$ cat config.mk
export PLATFORM = asap7
export DESIGN_NAME = mul_issue_ctrl
export DESIGN_NICKNAME = d
export VERILOG_FILES = /design/src/rtl/mul_issue_ctrl.sv
export SDC_FILE = /design/constraint.sdc
export NUM_CORES = 1
export LEC_CHECK = 0
export BUFFER_PORTS_ARGS = -buffer_cell BUFx2_ASAP7_75t_R
export CAP_MARGIN = 20
export CORE_MARGIN = 1.2
export CORE_UTILIZATION = 45
export CORNER = TC
export CTS_CLUSTER_DIAMETER = 20
export DETAILED_ROUTE_END_ITERATION = 8
export GPL_ROUTABILITY_DRIVEN = 0
export PLACE_DENSITY_LB_ADDON = 0.3
export RECOVER_POWER = 100
export SLEW_MARGIN = 10
export SYNTH_ARGS = -nofsm -noshare
export SYNTH_HDL_FRONTEND = slang
export SYNTH_SLANG_ARGS = --single-unit
$ cat constraint.sdc
# times in ps, capacitances in fF
create_clock -name clk -period 400 [get_ports clk]
set_input_delay 100 -clock clk [delete_from_list [all_inputs] [get_ports clk]]
set_output_delay 100 -clock clk [all_outputs]
set_load 1 [all_outputs]
$ cat src/rtl/mul_issue_ctrl.sv
// mul_issue_ctrl
//   Issue/collect stage in front of the 32x32 signed Booth/CSA multiplier.
//   Requests {a, b, tag} are queued in a small FIFO. Each one is handed to the
//   multiplier with registered operands and a clean 0->1 start edge. The
//   product (or a timeout error) is returned on a valid/ready response port.
//   Only one multiply is outstanding at a time, and requests complete in order.
//
//   Ports
//     clk, rst_n                      clock, asynchronous active-low reset
//     req_valid/req_ready             request handshake; req_ready = !full
//     req_a, req_b, req_tag           signed operands and request tag
//     rsp_valid/rsp_ready             response handshake
//     rsp_product, rsp_tag, rsp_err   result (0 on error), tag, timeout flag
//     mul_start                       start to multiplier, high for one cycle
//     mul_operand_a/b                 operands, held from SETUP to end of RESP
//     mul_done, mul_product           multiplier completion pulse and result
//     busy                            FSM active or FIFO non-empty
//     fifo_level                      FIFO occupancy
//
//   Optional build macro MUL_ISSUE_STATS_EN adds the saturating counters
//   stat_ops (good responses) and stat_timeouts (error responses).
//
//   state | meaning
//   ------+----------------------------------------------------------
//   IDLE  | waiting for a queued request; pops head when non-empty
//   SETUP | operands loaded, mul_start held low for one cycle
//   FIRE  | mul_start high for one cycle
//   WAIT  | waiting for mul_done, timeout counter running
//   RESP  | response presented until rsp_ready

module mul_issue_ctrl #(
    parameter int FIFO_DEPTH  = 4,
    parameter int TAG_W       = 4,
    parameter int TIMEOUT_CYC = 16
) (
    input  logic                        clk,
    input  logic                        rst_n,
    input  logic                        req_valid,
    output logic                        req_ready,
    input  logic [31:0]                 req_a,
    input  logic [31:0]                 req_b,
    input  logic [TAG_W-1:0]            req_tag,
    output logic                        rsp_valid,
    input  logic                        rsp_ready,
    output logic [63:0]                 rsp_product,
    output logic [TAG_W-1:0]            rsp_tag,
    output logic                        rsp_err,
    output logic                        mul_start,
    output logic [31:0]                 mul_operand_a,
    output logic [31:0]                 mul_operand_b,
    input  logic                        mul_done,
    input  logic [63:0]                 mul_product,
    output logic                        busy,
    output logic [$clog2(FIFO_DEPTH):0] fifo_level
`ifdef MUL_ISSUE_STATS_EN
    ,
    output logic [31:0]                 stat_ops,
    output logic [15:0]                 stat_timeouts
`endif
);

    localparam int PTR_W   = $clog2(FIFO_DEPTH);
    localparam int LVL_W   = PTR_W + 1;
    localparam int CNT_W   = $clog2(TIMEOUT_CYC);
    localparam int ENTRY_W = 64 + TAG_W;
    localparam logic [LVL_W-1:0] LVL_FULL = LVL_W'(FIFO_DEPTH);
    localparam logic [CNT_W-1:0] TMO_LOAD = CNT_W'(TIMEOUT_CYC - 1);

    typedef enum logic [2:0] {
        ST_IDLE  = 3'd0,
        ST_SETUP = 3'd1,
        ST_FIRE  = 3'd2,
        ST_WAIT  = 3'd3,
        ST_RESP  = 3'd4
    } state_t;

    state_t state, state_next;

    logic [ENTRY_W-1:0] fifo_mem [FIFO_DEPTH];
    logic [PTR_W-1:0]   wr_ptr;
    logic [PTR_W-1:0]   rd_ptr;
    logic [LVL_W-1:0]   level_next;
    logic [ENTRY_W-1:0] head;
    logic               push;
    logic               pop;

    logic [CNT_W-1:0]   tmo_cnt;
    logic               tmo_expire;
    logic               start_next;
    logic               cap_ok;
    logic               cap_tmo;
    logic               rsp_hs;

    // ---------------- request FIFO ----------------
    assign push = req_valid && req_ready;
    assign head = fifo_mem[rd_ptr];

    always_comb begin
        level_next = fifo_level;
        if (push && !pop) begin
            level_next = fifo_level + 1'b1;
        end else if (!push && pop) begin
            level_next = fifo_level - 1'b1;
        end
    end

    // Payload storage needs no reset: level and pointers say what is valid.
    always_ff @(posedge clk) begin
        if (push) begin
            fifo_mem[wr_ptr] <= {req_a, req_b, req_tag};
        end
    end

    // req_ready is registered from the next occupancy, so it equals !full
    // every cycle and comes up one cycle after reset release.
    always_ff @(posedge clk or negedge rst_n) begin
        if (!rst_n) begin
            wr_ptr     <= '0;
            rd_ptr     <= '0;
            fifo_level <= '0;
            req_ready  <= 1'b0;
        end else begin
            if (push) begin
                wr_ptr <= wr_ptr + 1'b1;
            end
            if (pop) begin
                rd_ptr <= rd_ptr + 1'b1;
            end
            fifo_level <= level_next;
            req_ready  <= (level_next != LVL_FULL);
        end
    end

    // ---------------- FSM: state register ----------------
    always_ff @(posedge clk or negedge rst_n) begin
        if (!rst_n) begin
            state <= ST_IDLE;
        end else begin
            state <= state_next;
        end
    end

    // ---------------- FSM: next state ----------------
    assign tmo_expire = (tmo_cnt == '0);

    always_comb begin
        state_next = state;
        case (state)
            ST_IDLE:  if (fifo_level != '0) state_next = ST_SETUP;
            ST_SETUP: state_next = ST_FIRE;
            ST_FIRE:  state_next = ST_WAIT;
            ST_WAIT:  if (mul_done || tmo_expire) state_next = ST_RESP;
            ST_RESP:  if (rsp_ready) state_next = ST_IDLE;
            default:  state_next = ST_IDLE;
        endcase
    end

    // ---------------- FSM: outputs ----------------
    // mul_done wins over a timeout that expires in the same cycle.
    always_comb begin
        pop        = (state == ST_IDLE) && (fifo_level != '0);
        start_next = (state_next == ST_FIRE);
        cap_ok     = (state == ST_WAIT) && mul_done;
        cap_tmo    = (state == ST_WAIT) && !mul_done && tmo_expire;
        rsp_hs     = (state == ST_RESP) && rsp_ready;
    end

    // Timeout is a down-counter loaded at pop; reaching zero in WAIT marks
    // the last of TIMEOUT_CYC waiting cycles.
    always_ff @(posedge clk or negedge rst_n) begin
        if (!rst_n) begin
            mul_start     <= 1'b0;
            mul_operand_a <= '0;
            mul_operand_b <= '0;
            tmo_cnt       <= '0;
            rsp_valid     <= 1'b0;
            rsp_product   <= '0;
            rsp_tag       <= '0;
            rsp_err       <= 1'b0;
            busy          <= 1'b0;
        end else begin
            mul_start <= start_next;
            busy      <= (state_next != ST_IDLE) || (level_next != '0);

            if (pop) begin
                mul_operand_a <= head[ENTRY_W-1 -: 32];
                mul_operand_b <= head[TAG_W +: 32];
                rsp_tag       <= head[TAG_W-1:0];
                tmo_cnt       <= TMO_LOAD;
            end else if (state == ST_WAIT && !tmo_expire) begin
                tmo_cnt <= tmo_cnt - 1'b1;
            end

            if (cap_ok) begin
                rsp_product <= mul_product;
                rsp_err     <= 1'b0;
                rsp_valid   <= 1'b1;
            end else if (cap_tmo) begin
                rsp_product <= '0;
                rsp_err     <= 1'b1;
                rsp_valid   <= 1'b1;
            end else if (rsp_hs) begin
                rsp_valid <= 1'b0;
            end
        end
    end

`ifdef MUL_ISSUE_STATS_EN
    always_ff @(posedge clk or negedge rst_n) begin
        if (!rst_n) begin
            stat_ops      <= '0;
            stat_timeouts <= '0;
        end else if (rsp_hs) begin
            if (!rsp_err && stat_ops != '1) begin
                stat_ops <= stat_ops + 1'b1;
            end
            if (rsp_err && stat_timeouts != '1) begin
                stat_timeouts <= stat_timeouts + 1'b1;
            end
        end
    end
`endif

endmodule
$ cat asap7_excerpts/config.mk
# Some lines of asap7/config.mk
# A value set with ?= is a default, which the design's own settings replace.
export DONT_USE_CELLS          = *x1p*_ASAP7* *xp*_ASAP7*
export DONT_USE_CELLS          += SDF* ICG*
export IO_PLACER_H             ?= M4
export IO_PLACER_V             ?= M5
export MIN_ROUTING_LAYER       ?= M2
export MIN_CLK_ROUTING_LAYER   ?= M4
export MAX_ROUTING_LAYER       ?= M7
$ cat asap7_excerpts/tech.lef
# Some lines of asap7/lef/asap7_tech_1x_201209.lef
LAYER M1
  TYPE ROUTING ;
  DIRECTION VERTICAL ;
  PITCH 0.036 ;
  WIDTH 0.018 ;
END M1
LAYER M2
  TYPE ROUTING ;
  DIRECTION HORIZONTAL ;
  WIDTH 0.018 ;
  PITCH 0.045 0.036 ;
END M2
LAYER M3
  TYPE ROUTING ;
  DIRECTION VERTICAL ;
  PITCH 0.036 ;
  WIDTH 0.018 ;
END M3
LAYER M4
  TYPE ROUTING ;
  DIRECTION HORIZONTAL ;
  PITCH 0.048 ;
  WIDTH 0.024 ;
END M4
LAYER M5
  TYPE ROUTING ;
  DIRECTION VERTICAL ;
  PITCH 0.048 ;
  WIDTH 0.024 ;
END M5
LAYER M6
  TYPE ROUTING ;
  DIRECTION HORIZONTAL ;
  PITCH 0.064 ;
  WIDTH 0.032 ;
END M6
LAYER M7
  TYPE ROUTING ;
  DIRECTION VERTICAL ;
  PITCH 0.064 ;
  WIDTH 0.032 ;
  TYPE ROUTING ;
  DIRECTION VERTICAL ;
END M7
# Some lines of asap7/lef/asap7sc7p5t_28_R_1x_220121a.lef
SITE asap7sc7p5t
  CLASS CORE ;
  SIZE 0.054 BY 0.270 ;
END asap7sc7p5t
$ cat asap7_excerpts/setRC.tcl
# Some lines of asap7/setRC.tcl
# kohm/um and fF/um, for estimates until the routed wires are extracted.
set_layer_rc -layer M2 -resistance 4.62311E-02 -capacitance 1.84542E-01
set_layer_rc -layer M3 -resistance 3.63251E-02 -capacitance 1.53955E-01
set_layer_rc -layer M4 -resistance 2.03083E-02 -capacitance 1.89434E-01
set_layer_rc -layer M5 -resistance 1.93005E-02 -capacitance 1.71593E-01
set_layer_rc -layer M6 -resistance 1.18619E-02 -capacitance 1.76146E-01
set_layer_rc -layer M7 -resistance 1.25311E-02 -capacitance 1.47030E-01
set_wire_rc -signal -resistance 3.23151E-02 -capacitance 1.73323E-01
set_wire_rc -clock -resistance 5.13971E-02 -capacitance 1.44549E-01
$ cat asap7_excerpts/cells.lib
/* Parts of the Liberty data used for synthesis and timing (excerpt, values as in the source). It
   holds, for a selection of cell families, the type with the most instances after synthesis of the
   first run. Some cells of the worst setup path after layout of the first run are included. Some of
   that path's arcs have their delay table, in full. All files have the units and conditions of the
   first. Everything else is left out. */
/* asap7/lib/NLDM/asap7sc7p5t_AO_RVT_TT_nldm_211120.lib.gz */
library (asap7sc7p5t_AO_RVT_TT_nldm_211120) {
  delay_model : table_lookup;
  capacitive_load_unit (1,ff);
  leakage_power_unit : "1pW";
  time_unit : "1ps";
  voltage_unit : "1V";
  nom_temperature : 25;
  nom_voltage : 0.7;
  operating_conditions (PVT_0P7V_25C) {
    process : 1;
    temperature : 25;
    voltage : 0.7;
  }
  cell (AO21x1_ASAP7_75t_R) {
    area : 0.08748;
    leakage_power () {
      value : 121.333;
    }
    pin (Y) {
      direction : output;
      function : "(A1 * A2) + (B)";
      max_capacitance : 46.08;
    }
    pin (A1) {
      direction : input;
      capacitance : 0.556025;
    }
    pin (A2) {
      direction : input;
      capacitance : 0.57002;
    }
    pin (B) {
      direction : input;
      capacitance : 0.570737;
    }
  }
}
/* asap7/lib/NLDM/asap7sc7p5t_INVBUF_RVT_TT_nldm_220122.lib.gz */
library (asap7sc7p5t_INVBUF_RVT_TT_nldm_211120) {
  cell (INVx1_ASAP7_75t_R) {
    area : 0.04374;
    leakage_power () {
      value : 51.1588;
    }
    pin (Y) {
      direction : output;
      function : "!A";
      max_capacitance : 46.08;
    }
    pin (A) {
      direction : input;
      capacitance : 0.619928;
    }
  }
}
/* asap7/lib/NLDM/asap7sc7p5t_OA_RVT_TT_nldm_211120.lib.gz */
library (asap7sc7p5t_OA_RVT_TT_nldm_211120) {
  lu_table_template (delay_template_7x7_x1) {
    variable_1 : input_net_transition;
    variable_2 : total_output_net_capacitance;
  }
  cell (OA211x2_ASAP7_75t_R) {
    area : 0.11664;
    pin (Y) {
      direction : output;
      function : "(A1 * B * C) + (A2 * B * C)";
      max_capacitance : 92.16;
      timing () {
        related_pin : "A2";
        timing_sense : positive_unate;
        timing_type : combinational;
        cell_fall (delay_template_7x7_x1) {
          index_1 ("5, 10, 20, 40, 80, 160, 320");
          index_2 ("1.44, 2.88, 5.76, 11.52, 23.04, 46.08, 92.16");
          values ( \
            "31.5578, 35.5282, 41.8861, 52.5695, 72.0952, 109.872, 184.95", \
            "32.887, 36.8456, 43.1907, 53.945, 73.4635, 111.245, 186.321", \
            "35.7935, 39.7477, 46.1009, 56.8596, 76.3913, 114.163, 189.254", \
            "42.454, 46.3592, 52.7151, 63.1819, 82.8913, 120.75, 195.743", \
            "53.2941, 57.3994, 63.9327, 74.7721, 94.315, 132.015, 206.982", \
            "68.507, 72.948, 79.8174, 90.9587, 110.754, 148.618, 223.711", \
            "90.3945, 95.163, 102.684, 114.278, 134.36, 172.45, 247.637" \
          );
        }
      }
    }
    pin (A1) {
      direction : input;
      capacitance : 0.488092;
    }
    pin (A2) {
      direction : input;
      capacitance : 0.516908;
    }
    pin (B) {
      direction : input;
      capacitance : 0.393812;
    }
    pin (C) {
      direction : input;
      capacitance : 0.404454;
    }
  }
}
/* asap7/lib/NLDM/asap7sc7p5t_SEQ_RVT_TT_nldm_220123.lib */
library (asap7sc7p5t_SEQ_RVT_TT_nldm_220123) {
  lu_table_template (delay_template_7x7) {
    variable_1 : input_net_transition;
    variable_2 : total_output_net_capacitance;
  }
  cell (DFFASRHQNx1_ASAP7_75t_R) {
    area : 0.37908;
    pin (QN) {
      direction : output;
      function : "IQN";
      max_capacitance : 46.08;
      timing () {
        related_pin : "CLK";
        timing_sense : non_unate;
        timing_type : rising_edge;
        cell_fall (delay_template_7x7) {
          index_1 ("5, 10, 20, 40, 80, 160, 320");
          index_2 ("0.72, 1.44, 2.88, 5.76, 11.52, 23.04, 46.08");
          values ( \
            "52.3163, 58.133, 67.2161, 80.6453, 102.26, 141.037, 216.121", \
            "54.0278, 59.8579, 68.9454, 82.3745, 103.994, 142.767, 217.848", \
            "57.3852, 63.2169, 72.3062, 85.7377, 107.359, 146.133, 221.215", \
            "63.0432, 68.8819, 77.9739, 91.4094, 113.046, 151.79, 226.828", \
            "71.2421, 77.1001, 86.1947, 99.6339, 121.274, 160.028, 235.072", \
            "82.509, 88.3227, 97.4044, 110.844, 132.466, 171.227, 246.26", \
            "97.6352, 103.419, 112.47, 125.896, 147.549, 186.348, 261.403" \
          );
        }
      }
    }
    pin (CLK) {
      direction : input;
      capacitance : 0.462899;
    }
    pin (D) {
      direction : input;
      capacitance : 0.561679;
    }
    pin (RESETN) {
      direction : input;
      capacitance : 0.73979;
    }
    pin (SETN) {
      direction : input;
      capacitance : 1.07945;
    }
    ff (IQN,IQNN) {
      clear : "!SETN";
      clocked_on : "CLK";
      next_state : "!D";
      preset : "!RESETN";
    }
  }
  cell (DFFHQNx1_ASAP7_75t_R) {
    area : 0.2916;
    leakage_power () {
      value : 229.737;
    }
    pin (QN) {
      direction : output;
      function : "IQN";
      max_capacitance : 46.08;
    }
    pin (CLK) {
      direction : input;
      capacitance : 0.474736;
    }
    pin (D) {
      direction : input;
      capacitance : 0.558822;
    }
    ff (IQN,IQNN) {
      clocked_on : "CLK";
      next_state : "!D";
    }
  }
}
/* asap7/lib/NLDM/asap7sc7p5t_SIMPLE_RVT_TT_nldm_211120.lib.gz */
library (asap7sc7p5t_SIMPLE_RVT_TT_nldm_211120) {
  cell (NOR2x1_ASAP7_75t_R) {
    area : 0.08748;
    leakage_power () {
      value : 82.0628;
    }
    pin (Y) {
      direction : output;
      function : "(!A * !B)";
      max_capacitance : 46.08;
    }
    pin (A) {
      direction : input;
      capacitance : 1.00136;
    }
    pin (B) {
      direction : input;
      capacitance : 1.01718;
    }
  }
}
== Cells and area after synthesis of the first run, for the excerpt's cell types ==
{| class="wikitable"
|+ Instances and area
! cell !! number !! area (µm²)
|-
| AO21x1 || 276 || 24.144
|-
| NOR2x1 || 274 || 23.970
|-
| DFFHQNx1 || 272 || 79.315
|-
| INVx1 || 272 || 11.897
|-
| DFFASRHQNx1 || 151 || 57.241
|-
| OA211x2 || 126 || 14.697
|-
| types not in the excerpt (23) || 539 || 53.654
|-
| total || 1910 || 264.919
|}

== Cell delays on the worst setup path of the routed design of the first run ==
With extracted wires. A load is pins plus wire; the timer also models wire resistance, so a delay can differ from the table's value at that load.

* Path type: reg2reg
* Clock arrival at the launching flip-flop: 96.7 ps

{| class="wikitable"
|+ Arc by arc
! cell !! pins !! edges !! input wire delay (ps) !! input slew (ps) !! fanout !! load capacitance (fF) !! cell delay (ps)
|-
| DFFASRHQNx1 || CLK -> QN || rise -> fall || 0.0 || 18.9 || 2 || 3.64 || 75.4
|-
| BUFx24 || A -> Y || fall -> fall || 0.3 || 44.3 || 57 || 52.72 || 40.1
|-
| BUFx24 || A -> Y || fall -> fall || 27.9 || 91.6 || 93 || 82.22 || 55.1
|-
| OA211x2 || A2 -> Y || fall -> fall || 61.6 || 196.0 || 1 || 0.59 || 70.8
|-
| OR3x1 || C -> Y || fall -> fall || 0.0 || 20.5 || 1 || 0.61 || 30.7
|-
| OA21x2 || B -> Y || fall -> fall || 0.0 || 14.3 || 1 || 0.65 || 18.6
|}

* Arrival time: 477.2 ps
* Data required time: 483.5 ps
* Setup slack: 6.3 ps

==> out/metrics.cfg, run 1 <==
[synth]
synth_cell_types=29
synth_top_area_share_pct=29.9
synth_warnings=1
seq_area_frac_synth_pct=51.5
postSynthCellCount=1910
synth_area_leaders=DFFHQNx1 (30%), DFFASRHQNx1 (22%), AO21x1 (9.1%)
synth-seq-cells=423
yosys.area.top_type=DFFHQNx1
synth_area_per_cell_um2=0.139
syn-cell-area_um2=265

[drt]
viasPerCell=7.05
wl_per_cell_um=2.20
drtIter0Drc=364
routed_wl_um=5400
drcViolationCount=0
antenna_left=0
dr.pass1.iters=4
vias=17300

[clocking]
h-tree-depth=1
cts.repair.resized=0
cts_tree=built
clkSlewWorstSetupHoldPaths_ps=19
postCtsSetupBuffers=0
cts_hold_buf=0
clockBufferDepth=3
cts_buffers=24
cts-root-buf=BUFx8
clock_latency_ps=97
cts_sinks=423

[sta]
max_freq_ghz=2.54
rsz0062_at_grt=no
setup_viol=0
tightest_slew_ps=327
tns_ps=0
min_period_ps=394
timing.slew.headroom_pct=-2.32
slew_viol_final=83
post-route-period-util_pct=98.4
hold_violations=0
hold_ws_ps=22.7
skew_ps=11.3

[critical_path]
cpMostUsedCell=BUFx24
critPathMaxStageDelay_ps=75
cp_data_required_time_ps=483
arrival_ps=477
worstPathCellList=BUFx24 -> BUFx24 -> OA211x2 -> OR3x1 -> OA21x2
critPathKind=flop to flop
cp-start-kind=flop
setup.worst_path.end_class=flop
cp_max_fo=93
critPathSlowestCell=DFFASRHQNx1

[placed_design]
placed_cell_area_um2=289
portBuffers=276
dp_cells=2404
dp_hpwl_um=3410

[run_status]
violations=slew limit
status=complete, but fails checks

[global_route]
grt_pass1_vias=15800
grt_max_degree=150
grt_pass1_wl_um=8300
grt_use_total_pct=8.86
overflow=0

[layout]
multiInputGateArea_um2=103
diodes=0
drive_gt1_share_pct=24.4
regArea_um2=137
syn_to_final_growth_pct=12.4
stdcell_area_um2=298
finalNetCount=2390
nFillCells=2999
stdcell_count=2449

[power_and_ir_drop]
power_w=0.00645
pwr-share-comb_pct=43.1
peakVddDrop_mv=5.99
power.share.clock_pct=14.5
seqPwrFrac_pct=42.5
netSwitchingFraction_pct=33.3
p_leak_nw=215
power.density_mw_per_mm2=21700
p_sw_w=0.00215
p_int_w=0.00430

[die]
die_area_um2=711
core-area_um2=581
die_w_um=26.7
start_util_pct=45.6
die_h_um=26.7
num_rows=89
boundaryPins=277

[min_path]
hold_class=input pin to flop

[run]
drv_cap=0

-- through the flow --
| step | utilization, % | setup slack, ps |
|---|---|---|
| floorplan | - | 128 |
| global route | 51.2 | 14.8 |
| global placement | 49.6 | 90.6 |
| CTS | 51.4 | 61.1 |
| detailed placement | 49.6 | 87.9 |
| finish | 51.2 | 6.30 |
-- flip-flops by register name, indices dropped and copies added (netlist names) --
name           flops
mul_operand_b     32
state              3
rsp_tag            4
fifo_mem         272
rsp_valid          1
req_ready          1
mul_operand_a     32
rd_ptr             2
wr_ptr             2
tmo_cnt            4
rsp_err            1
rsp_product       64
busy               1
mul_start          1
fifo_level         3
-- layer usage --
layer	share of wire, %	track usage [%]	wire length (um)	up-vias
M7	0	0	0	-
M6	0.056	0	3	0
M5	3.7	2.21	198	2
M4	10	2.52	557	148
M3	44	16.8	2400	850
M2	41	22.0	2240	9516
M1	-	-	-	6744
-- worst paths after layout --
check,startpoint,depth (start not counted),slack (ps),end
setup / recovery,rd_ptr[0]$_DFFE_PN0P_,5,6,mul_operand_a[24]$_DFFE_PN0P_
hold / removal,mul_product[37],2,23,rsp_product[37]$_DFFE_PN0P_
setup reg to reg,rd_ptr[0]$_DFFE_PN0P_,5,6,mul_operand_a[24]$_DFFE_PN0P_
hold reg to reg,rsp_err$_DFFE_PN0P_,1,58,rsp_err$_DFFE_PN0P_
max in group asynchronous,rst_n,2,175,mul_operand_b[29]$_DFFE_PN0P_
min in group asynchronous,rst_n,1,31,rsp_product[57]$_DFFE_PN0P_
-- kinds of logic after synthesis --
kind of cell,share of synthesized area (%)
other,0.0165
AOI/OAI and AO/OA,21.5
xor gates and xnor gates,0.429
buffers and inverters,9.16
and+or+nand+nor,17.3
DFF,51.5
-- area by class of cell --
class,count,area share [%]
repair buffers,302,8.03
clock buffers,37,3.19
well taps,178,1.74
multi-input cells,1077,34.7
flip-flops and latches,423,45.9
inverters,274,4.03
tie cells,151,2.22
clock inverters,7,0.186
-- cells in the mapped netlist --
library cell and count:
OR5x1 3, OR3x1 66, BUFx6f 10, INVx1 272
BUFx4f 27, NOR2x1 274, AO221x1 7, DFFASRHQNx1 151
BUFx2 63, OR4x1 3, BUFx3 35, AO22x1 24
OA211x2 126, AO22x2 40, DFFHQNx1 272, OA21x2 64
AND3x1 4, AND4x1 17, TIEHIx1 1, AO21x1 276
OAI21x1 5, XNOR2x1 1, AND3x4 1, OR2x2 3
NAND2x1 139, AND2x2 9, XNOR2x2 6, AOI21x1 9
INVx2 2
-- power by group through the flow --
| stage | Clock (W) | Combinational, W | Sequential (W) |
|---|---|---|---|
| final | 0.000934 | 0.00278 | 0.00274 |
| after global routing | 0.000984 | 0.00294 | 0.00277 |
| after CTS | 0.000948 | 0.00281 | 0.00274 |
| after detailed placement | 0 | 0.00279 | 0.00278 |
| after global placement | 0 | 0.00276 | 0.00278 |
| after floorplan | 0 | 0.00239 | 0.00275 |
-- critical path: cells and delay by family (launching register included) --
kind	cells	cell delay (ps)
flops	1	75
compound gates	2	89
buf+inv	2	95
simple gates	1	31
-- cells in the final DEF, fill, tap and decap left out, types with 6 or more instances in the layout --
cell         instances
INVx1              273
BUFx10               6
NOR2x1             274
AND2x2               9
AO22x1              64
XNOR2x2              6
AND4x1              17
OA21x2              64
BUFx2              293
DFFHQNx1           272
OA211x2            126
OR3x1               66
DFFASRHQNx1        151
AOI21x1              9
AO21x1             276
TIEHIx1            151
BUFx16f             22
AO221x1              7
NAND2x1            139
(Power assumes the default switching activity.)
==> run 2: changes to the inputs <==
- BUFFER_PORTS_ARGS: -buffer_cell BUFx2_ASAP7_75t_R -> unset
- CAP_MARGIN: 20 -> unset
- DONT_BUFFER_PORTS: unset -> 1
==> run 2 against run 1 <==
The run still ends with slew limit unresolved. Non-clock buffer count shrank 232. Sequential power hardly changed. Wire length decreased by 2.9%. Register-to-register slack improved by 33 ps. Critical path type unchanged. Critical endpoint is now fifo_mem[1][14]$_DFFE_PP_.
==> out/metrics.cfg, run 2 (synthesis results as in run 1) <==
[run_status]
status=complete, but fails checks
violations=slew limit

[sta]
post-route-period-util_pct=90.1  ; -8.3 points
rsz0062_at_grt=no
timing.slew.headroom_pct=-5.31  ; -3.0 points
tightest_slew_ps=337  ; +9.55 ps
max_freq_ghz=2.77  ; +9.2%
skew_ps=10.5  ; -0.803 ps
hold_violations=0  ; unchanged
min_period_ps=360  ; -33.3 ps
final.setup.worst_slack_ps=39.6  ; +33.3 ps
tns_ps=0  ; unchanged
slew_viol_final=29  ; -65%
setup_viol=0  ; unchanged

[drt]
wl_m2_um=2000  ; -10%
routed_wl_um=5240  ; -2.9%
drcViolationCount=0  ; unchanged
routed-wl-m4_um=717  ; +29%
route.m3.wl_um=2320  ; -3.2%
antenna_left=0  ; unchanged
drtIter0Drc=498  ; +37%
vias=16300  ; -5.3%
wl_per_cell_um=2.36  ; +7.3%
dr.pass1.iters=5  ; +1
viasPerCell=7.37  ; +4.6%

[clocking]
cts-root-buf=BUFx8
cts_buffers=24  ; unchanged
clkSlewWorstSetupHoldPaths_ps=21  ; +2 ps
cts_tree=built
cts_sinks=423  ; unchanged
cts_hold_buf=19  ; +19
clock_latency_ps=96  ; about the same
clockBufferDepth=3  ; unchanged
h-tree-depth=1  ; unchanged
postCtsSetupBuffers=0  ; unchanged

[die]
die_area_um2=711  ; unchanged
die_w_um=26.7  ; unchanged
core-area_um2=581  ; unchanged
start_util_pct=45.6  ; unchanged
boundaryPins=277  ; unchanged
die_h_um=26.7  ; unchanged
num_rows=89  ; unchanged

[global_route]
grt_max_degree=152  ; +1.3%
overflow=0  ; unchanged
grt_use_total_pct=8.47  ; -0.38 points
grt_pass1_vias=14400  ; -9.1%
grt_pass1_wl_um=7850  ; -5.4%

[critical_path]
cp_max_fo=58  ; -38%
critPathKind=flop to flop
arrival_ps=447  ; -30 ps
cp-start-kind=flop
setup.worst_path.end_class=flop
cp_data_required_time_ps=486  ; +3 ps

[layout]
syn_to_final_growth_pct=6.08
diodes=0  ; unchanged
multiInputGateArea_um2=103  ; about the same
reg_top3=fifo_mem (272), rsp_product (64)
finalNetCount=2158  ; -9.7%
largest_register=fifo_mem
final_cell_mix=AO21x1 (276), NOR2x1 (274), INVx1 (273)
final_common_cell=AO21x1
nFillCells=2831  ; -5.6%
regArea_um2=137  ; unchanged
drive_gt1_share_pct=16.1  ; -8.4 points
largest_register_ff_count=272  ; unchanged

[power_and_ir_drop]
p_leak_nw=198  ; -7.6%
power.density_mw_per_mm2=22100  ; +2.0%
peakVddDrop_mv=5.10  ; -15%

[placed_design]
dp_slack_ps=96.8  ; +8.88 ps
dp_hpwl_um=3290  ; -3.5%
portBuffers=0  ; -100%

[run]
drv_cap=0  ; unchanged

[min_path]
hold_class=input pin to flop

==> run 2: cell types whose count changed in the layout (fill, tap and decap cells not counted), sizes merged <==
cell,before,now
INV,281,283
BUF,339,105
==> run 2: stage by stage <==
stage | instance area, um2 | util (%) | cells | total power [W] | hold WS (ps)
after floorplan | 271 | - | 2060 | 0.00514 | 55.1
after global placement | 268 | 46.0 | 2128 | 0.00528 | 57.4
after detailed placement | 268 | 46.0 | 2128 | 0.00531 | 59.1
after CTS | 279 | 48.0 | 2191 | 0.00627 | 0.00253
after global routing | 281 | 48.3 | 2217 | 0.00645 | 0.0627
final | 281 | 48.3 | 2217 | 0.00621 | 4.72
==> run 2: final timing paths <==
path	startpoint	to	slack, ps	depth (start not counted)
min reg2reg	rsp_valid$_DFFE_PN0P_	rsp_valid$_DFFE_PN0P_	59	1
min	mul_product[1]	rsp_product[1]$_DFFE_PN0P_	5	1
max	req_ready$_DFF_PN0_	fifo_mem[1][14]$_DFFE_PP_	40	6
max reg2reg	req_ready$_DFF_PN0_	fifo_mem[1][14]$_DFFE_PP_	40	6
min in group asynchronous	rst_n	rsp_product[48]$_DFFE_PN0P_	46	2
max in group asynchronous	rst_n	rd_ptr[0]$_DFFE_PN0P_	48	4
==> run 2: report_power, final <==
group	switching [W]	internal (W)
Combinational	0.00125	0.00127
Clock	0.000442	0.000507
Sequential	0.000392	0.00235
Total	0.00209	0.00412
==> run 2: critical path, stage by stage (launching register included) <==
cell and delay (ps):
DFFASRHQNx1 70, INVx1 44, AND4x1 44, BUFx6f 38, BUFx24 43, NOR2x1 26
AO21x1 27
==> run 2: per-layer routing <==
layer | vias to the layer above | share of wire, % | track usage [%]
M1 | 6280 | - | -
M2 | 9003 | 38 | 19.6
M3 | 902 | 44 | 16.3
M4 | 156 | 14 | 3.74
M5 | 6 | 3.8 | 2.08
M6 | 2 | 0 | 0
M7 | - | 0 | 0
==> run 2: layout make-up <==
| cell class | count | area share (%) |
|---|---|---|
| Clock inverter | 9 | 0.306 |
| Clock buffer | 35 | 3.36 |
| Tie cell | 151 | 2.35 |
| Tap cell | 178 | 1.85 |
| Inverter | 274 | 4.27 |
| Sequential cell | 423 | 48.6 |
| Timing Repair Buffer | 70 | 2.47 |
| Multi-Input combinational cell | 1077 | 36.8 |
==> run 3: changes to the inputs <==
- ABC_AREA: unset -> 1
- CORE_MARGIN: 1.2 -> 2.5
- SETUP_SLACK_MARGIN: unset -> 10.0
==> run 3 against run 2 <==
Final cell count is 4.3% lower. Clock power is 1% lower. Critical path type unchanged. Via count grew 0.18%. Largest cell class unchanged. Hold slack better by 0.77 ps. Non-clock buffer count increased by 3. Core utilization decreased by 0.12 points. The flow now finishes without violations. Wire length increased by 9.4%. Die area rose by 20%.
==> out/metrics.cfg, run 3 <==
[critical_path]
cp_data_required_time_ps=483  ; -3 ps
ff2ff_setup_slack_ps=47  ; +7 ps
reg2reg_to=fifo_mem[0][7]$_DFFE_PP_
critPathKind=flop to flop
cp_max_fo=68  ; +17%
crit_start=req_ready$_DFF_PN0_
ff2ff_path_depth=7  ; +1
setup.worst_path.end_class=flop
reg2reg_from=req_ready$_DFF_PN0_
critPathCapture=fifo_mem[0][7]$_DFFE_PP_
arrival_ps=436  ; -10 ps
cp-start-kind=flop

[synth]
ys_async_sr_fraction_pct=35.7  ; unchanged
postSynthCellCount=1817  ; -4.9%
seq_area_frac_synth_pct=51.9  ; +0.39 points
synth_cell_types=31  ; +6.9%
synth_top_area_share_pct=30.2  ; +0.23 points
ys.flop_type=DFFHQNx1
synth_area_per_cell_um2=0.145  ; +4.3%
synth-seq-cells=423  ; unchanged
synth.most_common_cell=AO21x1
synth_warnings=1  ; unchanged
syn-cell-area_um2=263  ; -0.76%
synth_common_cells=AO21x1 (461), NOR2x1 (303), DFFHQNx1 (272)
yosys.area.top_type=DFFHQNx1
synth_area_leaders=DFFHQNx1 (30%), DFFASRHQNx1 (22%), AO21x1 (15%)

[global_route]
grt_pass1_wl_um=8490  ; +8.2%
overflow=0  ; unchanged
grt_max_degree=155  ; +2.0%
grt_use_total_pct=7.69  ; -0.79 points
grt_pass1_vias=14500  ; +0.58%

[drt]
route.m3.wl_um=2480  ; +6.9%
wl_per_cell_um=2.70  ; +14%
routed-wl-m4_um=782  ; +9.1%
drcViolationCount=0  ; unchanged
drtIter0Drc=294  ; -41%
dr.pass1.iters=4  ; -1
wl_m2_um=2210  ; +10%
antenna_left=0  ; unchanged
viasPerCell=7.72  ; +4.7%
vias=16400  ; +0.18%
routed_wl_um=5740  ; +9.4%

[min_path]
hp-start=req_b[12]
hold_class=input pin to flop

[clocking]
clockBufferDepth=3  ; unchanged
cts_buffers=24  ; unchanged
cts-root-buf=BUFx8
postCtsSetupBuffers=0  ; unchanged
clock_latency_ps=96  ; about the same
h-tree-depth=1  ; unchanged
cts_tree=built
clkSlewWorstSetupHoldPaths_ps=20  ; about the same
cts_sinks=423  ; unchanged

[power_and_ir_drop]
seqPwrFrac_pct=43.7  ; -0.4 points
netSwitchingFraction_pct=34.5  ; +0.90 points
p_leak_nw=196  ; -1.0%
power_w=0.00628  ; +1.1%
pwr-share-comb_pct=41.4  ; +0.8 points
power.share.clock_pct=15.0  ; -0.3 points
p_sw_w=0.00217  ; +3.8%
peakVddDrop_mv=6.69  ; +31%
p_int_w=0.00411  ; -0.27%
power.density_mw_per_mm2=22800  ; +2.9%

[die]
num_rows=88  ; -1.1%
die_w_um=29.2  ; +9.4%
die_area_um2=851  ; +20%
boundaryPins=277  ; unchanged
start_util_pct=45.9  ; +0.37 points
die_h_um=29.2  ; +9.4%
core-area_um2=572  ; -1.6%

[placed_design]
placed_cell_area_um2=263  ; -1.6%
dp_hpwl_um=3660  ; +11%
portBuffers=0  ; unchanged

[layout]
reg_top3=fifo_mem (272), rsp_product (64)
diodes=0  ; unchanged
largest_register=fifo_mem
nFillCells=2789  ; -1.5%
stdcell_area_um2=276  ; -1.8%
syn_to_final_growth_pct=4.96
final_cell_mix=AO21x1 (461), NOR2x1 (304), DFFHQNx1 (272)
largest_register_ff_count=272  ; unchanged
final_common_cell=AO21x1
finalNetCount=2065  ; -4.3%
drive_gt1_share_pct=14.2  ; -1.9 points

[sta]
rsz0062_at_grt=no
hold_violations=0  ; unchanged
setup_viol=0  ; unchanged
tightest_slew_ps=310  ; -27.0 ps
post-route-period-util_pct=88.3  ; -1.8 points
max_freq_ghz=2.83  ; +2.0%
tns_ps=0  ; unchanged
slew_viol_final=0  ; -100%
skew_ps=11.6  ; +1.06 ps
timing.slew.headroom_pct=3.13  ; +8.4 points
min_period_ps=353  ; -7.06 ps
hold_ws_ps=5.49  ; +0.766 ps

[run_status]
status=finished clean

[run]
drv_cap=0  ; unchanged

[run 3: changes by cell type after synthesis, sizes merged, moves of 6 or more]
cell   previous run  this run
AO21            276       471
NAND2           139        10
OA211           126         0
INV             274       174
AO22             64         0
AO32              0        64
AND2              9        72
OR3              66         3
AOI22             0        60
NOR2            274       305
AND4             17         1
XNOR2             7         0
AOI21             9         3
[run 3: stage by stage]
stage / worst slack (ps) / utilization, % / std cells
finish: 46.6 / 48.2 / 2122
global route: 33.8 / 48.2 / 2122
floorplan: 140 / - / 1967
CTS: 59.5 / 48.0 / 2094
global placement: 72.0 / 46.0 / 2037
detailed placement: 65.6 / 46.0 / 2037
[run 3: timing repair]
item	in CTS	in global routing
setup endpoints to repair	0	0
endpoints found under the hold margin	172	52
hold buffers	13	26
[run 3: routing by layer]
metal | share of wire, % | GRT usage (%)
M2 | 39 | 17.5
M3 | 43 | 14.1
M4 | 14 | 4.13
M5 | 4.5 | 2.16
M6 | 0 | 0
M7 | 0 | 0
[run 3: worst max-delay path: stages, from the launching register on]
cell and delay, ps:
DFFASRHQNx1 68, INVx4 14, NAND2x1 21, INVx1 30, AND3x1 45, BUFx24 36
NOR2x1 30, AO21x1 28
[run 3: area by class of cell]
cell class | count | area [um2] | share of cell area, %
clock buffer | 36 | 9.45 | 3.42
clock inverter | 8 | 0.671 | 0.243
inverter | 174 | 7.74 | 2.81
multi-input combinational | 1081 | 103 | 37.2
sequential | 423 | 137 | 49.5
tap | 176 | 5.13 | 1.86
tie | 151 | 6.60 | 2.39
timing repair buffer | 73 | 7.01 | 2.54
[run 3: worst min-delay path by stage]
| stage | slack [ps] | cells after the start | to |
|---|---|---|---|
| 2_1_floorplan | 55 | 1 | rsp_err$_DFFE_PN0P_ |
| 3_3_place_gp | 58 | 1 | rsp_err$_DFFE_PN0P_ |
| 3_5_place_dp | 58 | 1 | mul_operand_b[9]$_DFFE_PN0P_ |
| 4_1_cts | 0.05 | 1 | fifo_mem[0][28]$_DFFE_PP_ |
| 5_1_grt | 0.002 | 1 | fifo_mem[1][2]$_DFFE_PP_ |
| 6_report | 5 | 1 | fifo_mem[0][16]$_DFFE_PP_ |
[run 3: power groups by stage]
| stage | clock (W) | sequential (W) | combinational [W] |
|---|---|---|---|
| 2_1_floorplan | 0 | 0.00273 | 0.00248 |
| 3_3_place_gp | 0 | 0.00278 | 0.00258 |
| 3_5_place_dp | 0 | 0.00278 | 0.00261 |
| 4_1_cts | 0.000953 | 0.00275 | 0.00263 |
| 5_1_grt | 0.000990 | 0.00278 | 0.00275 |
| 6_report | 0.000939 | 0.00274 | 0.00260 |
[run 3: cells by family (layout without fill, tap and decap cells)]
kind of cell    count (synthesis)  count (layout)  synth area share, %
buf+inv                       312             291                 8.91
xor+xnor                        5               5                0.305
simple gates                  403             403                 13.7
flops                         423             423                 51.9
other cells                     1             151               0.0166
compound gates                673             673                 25.1
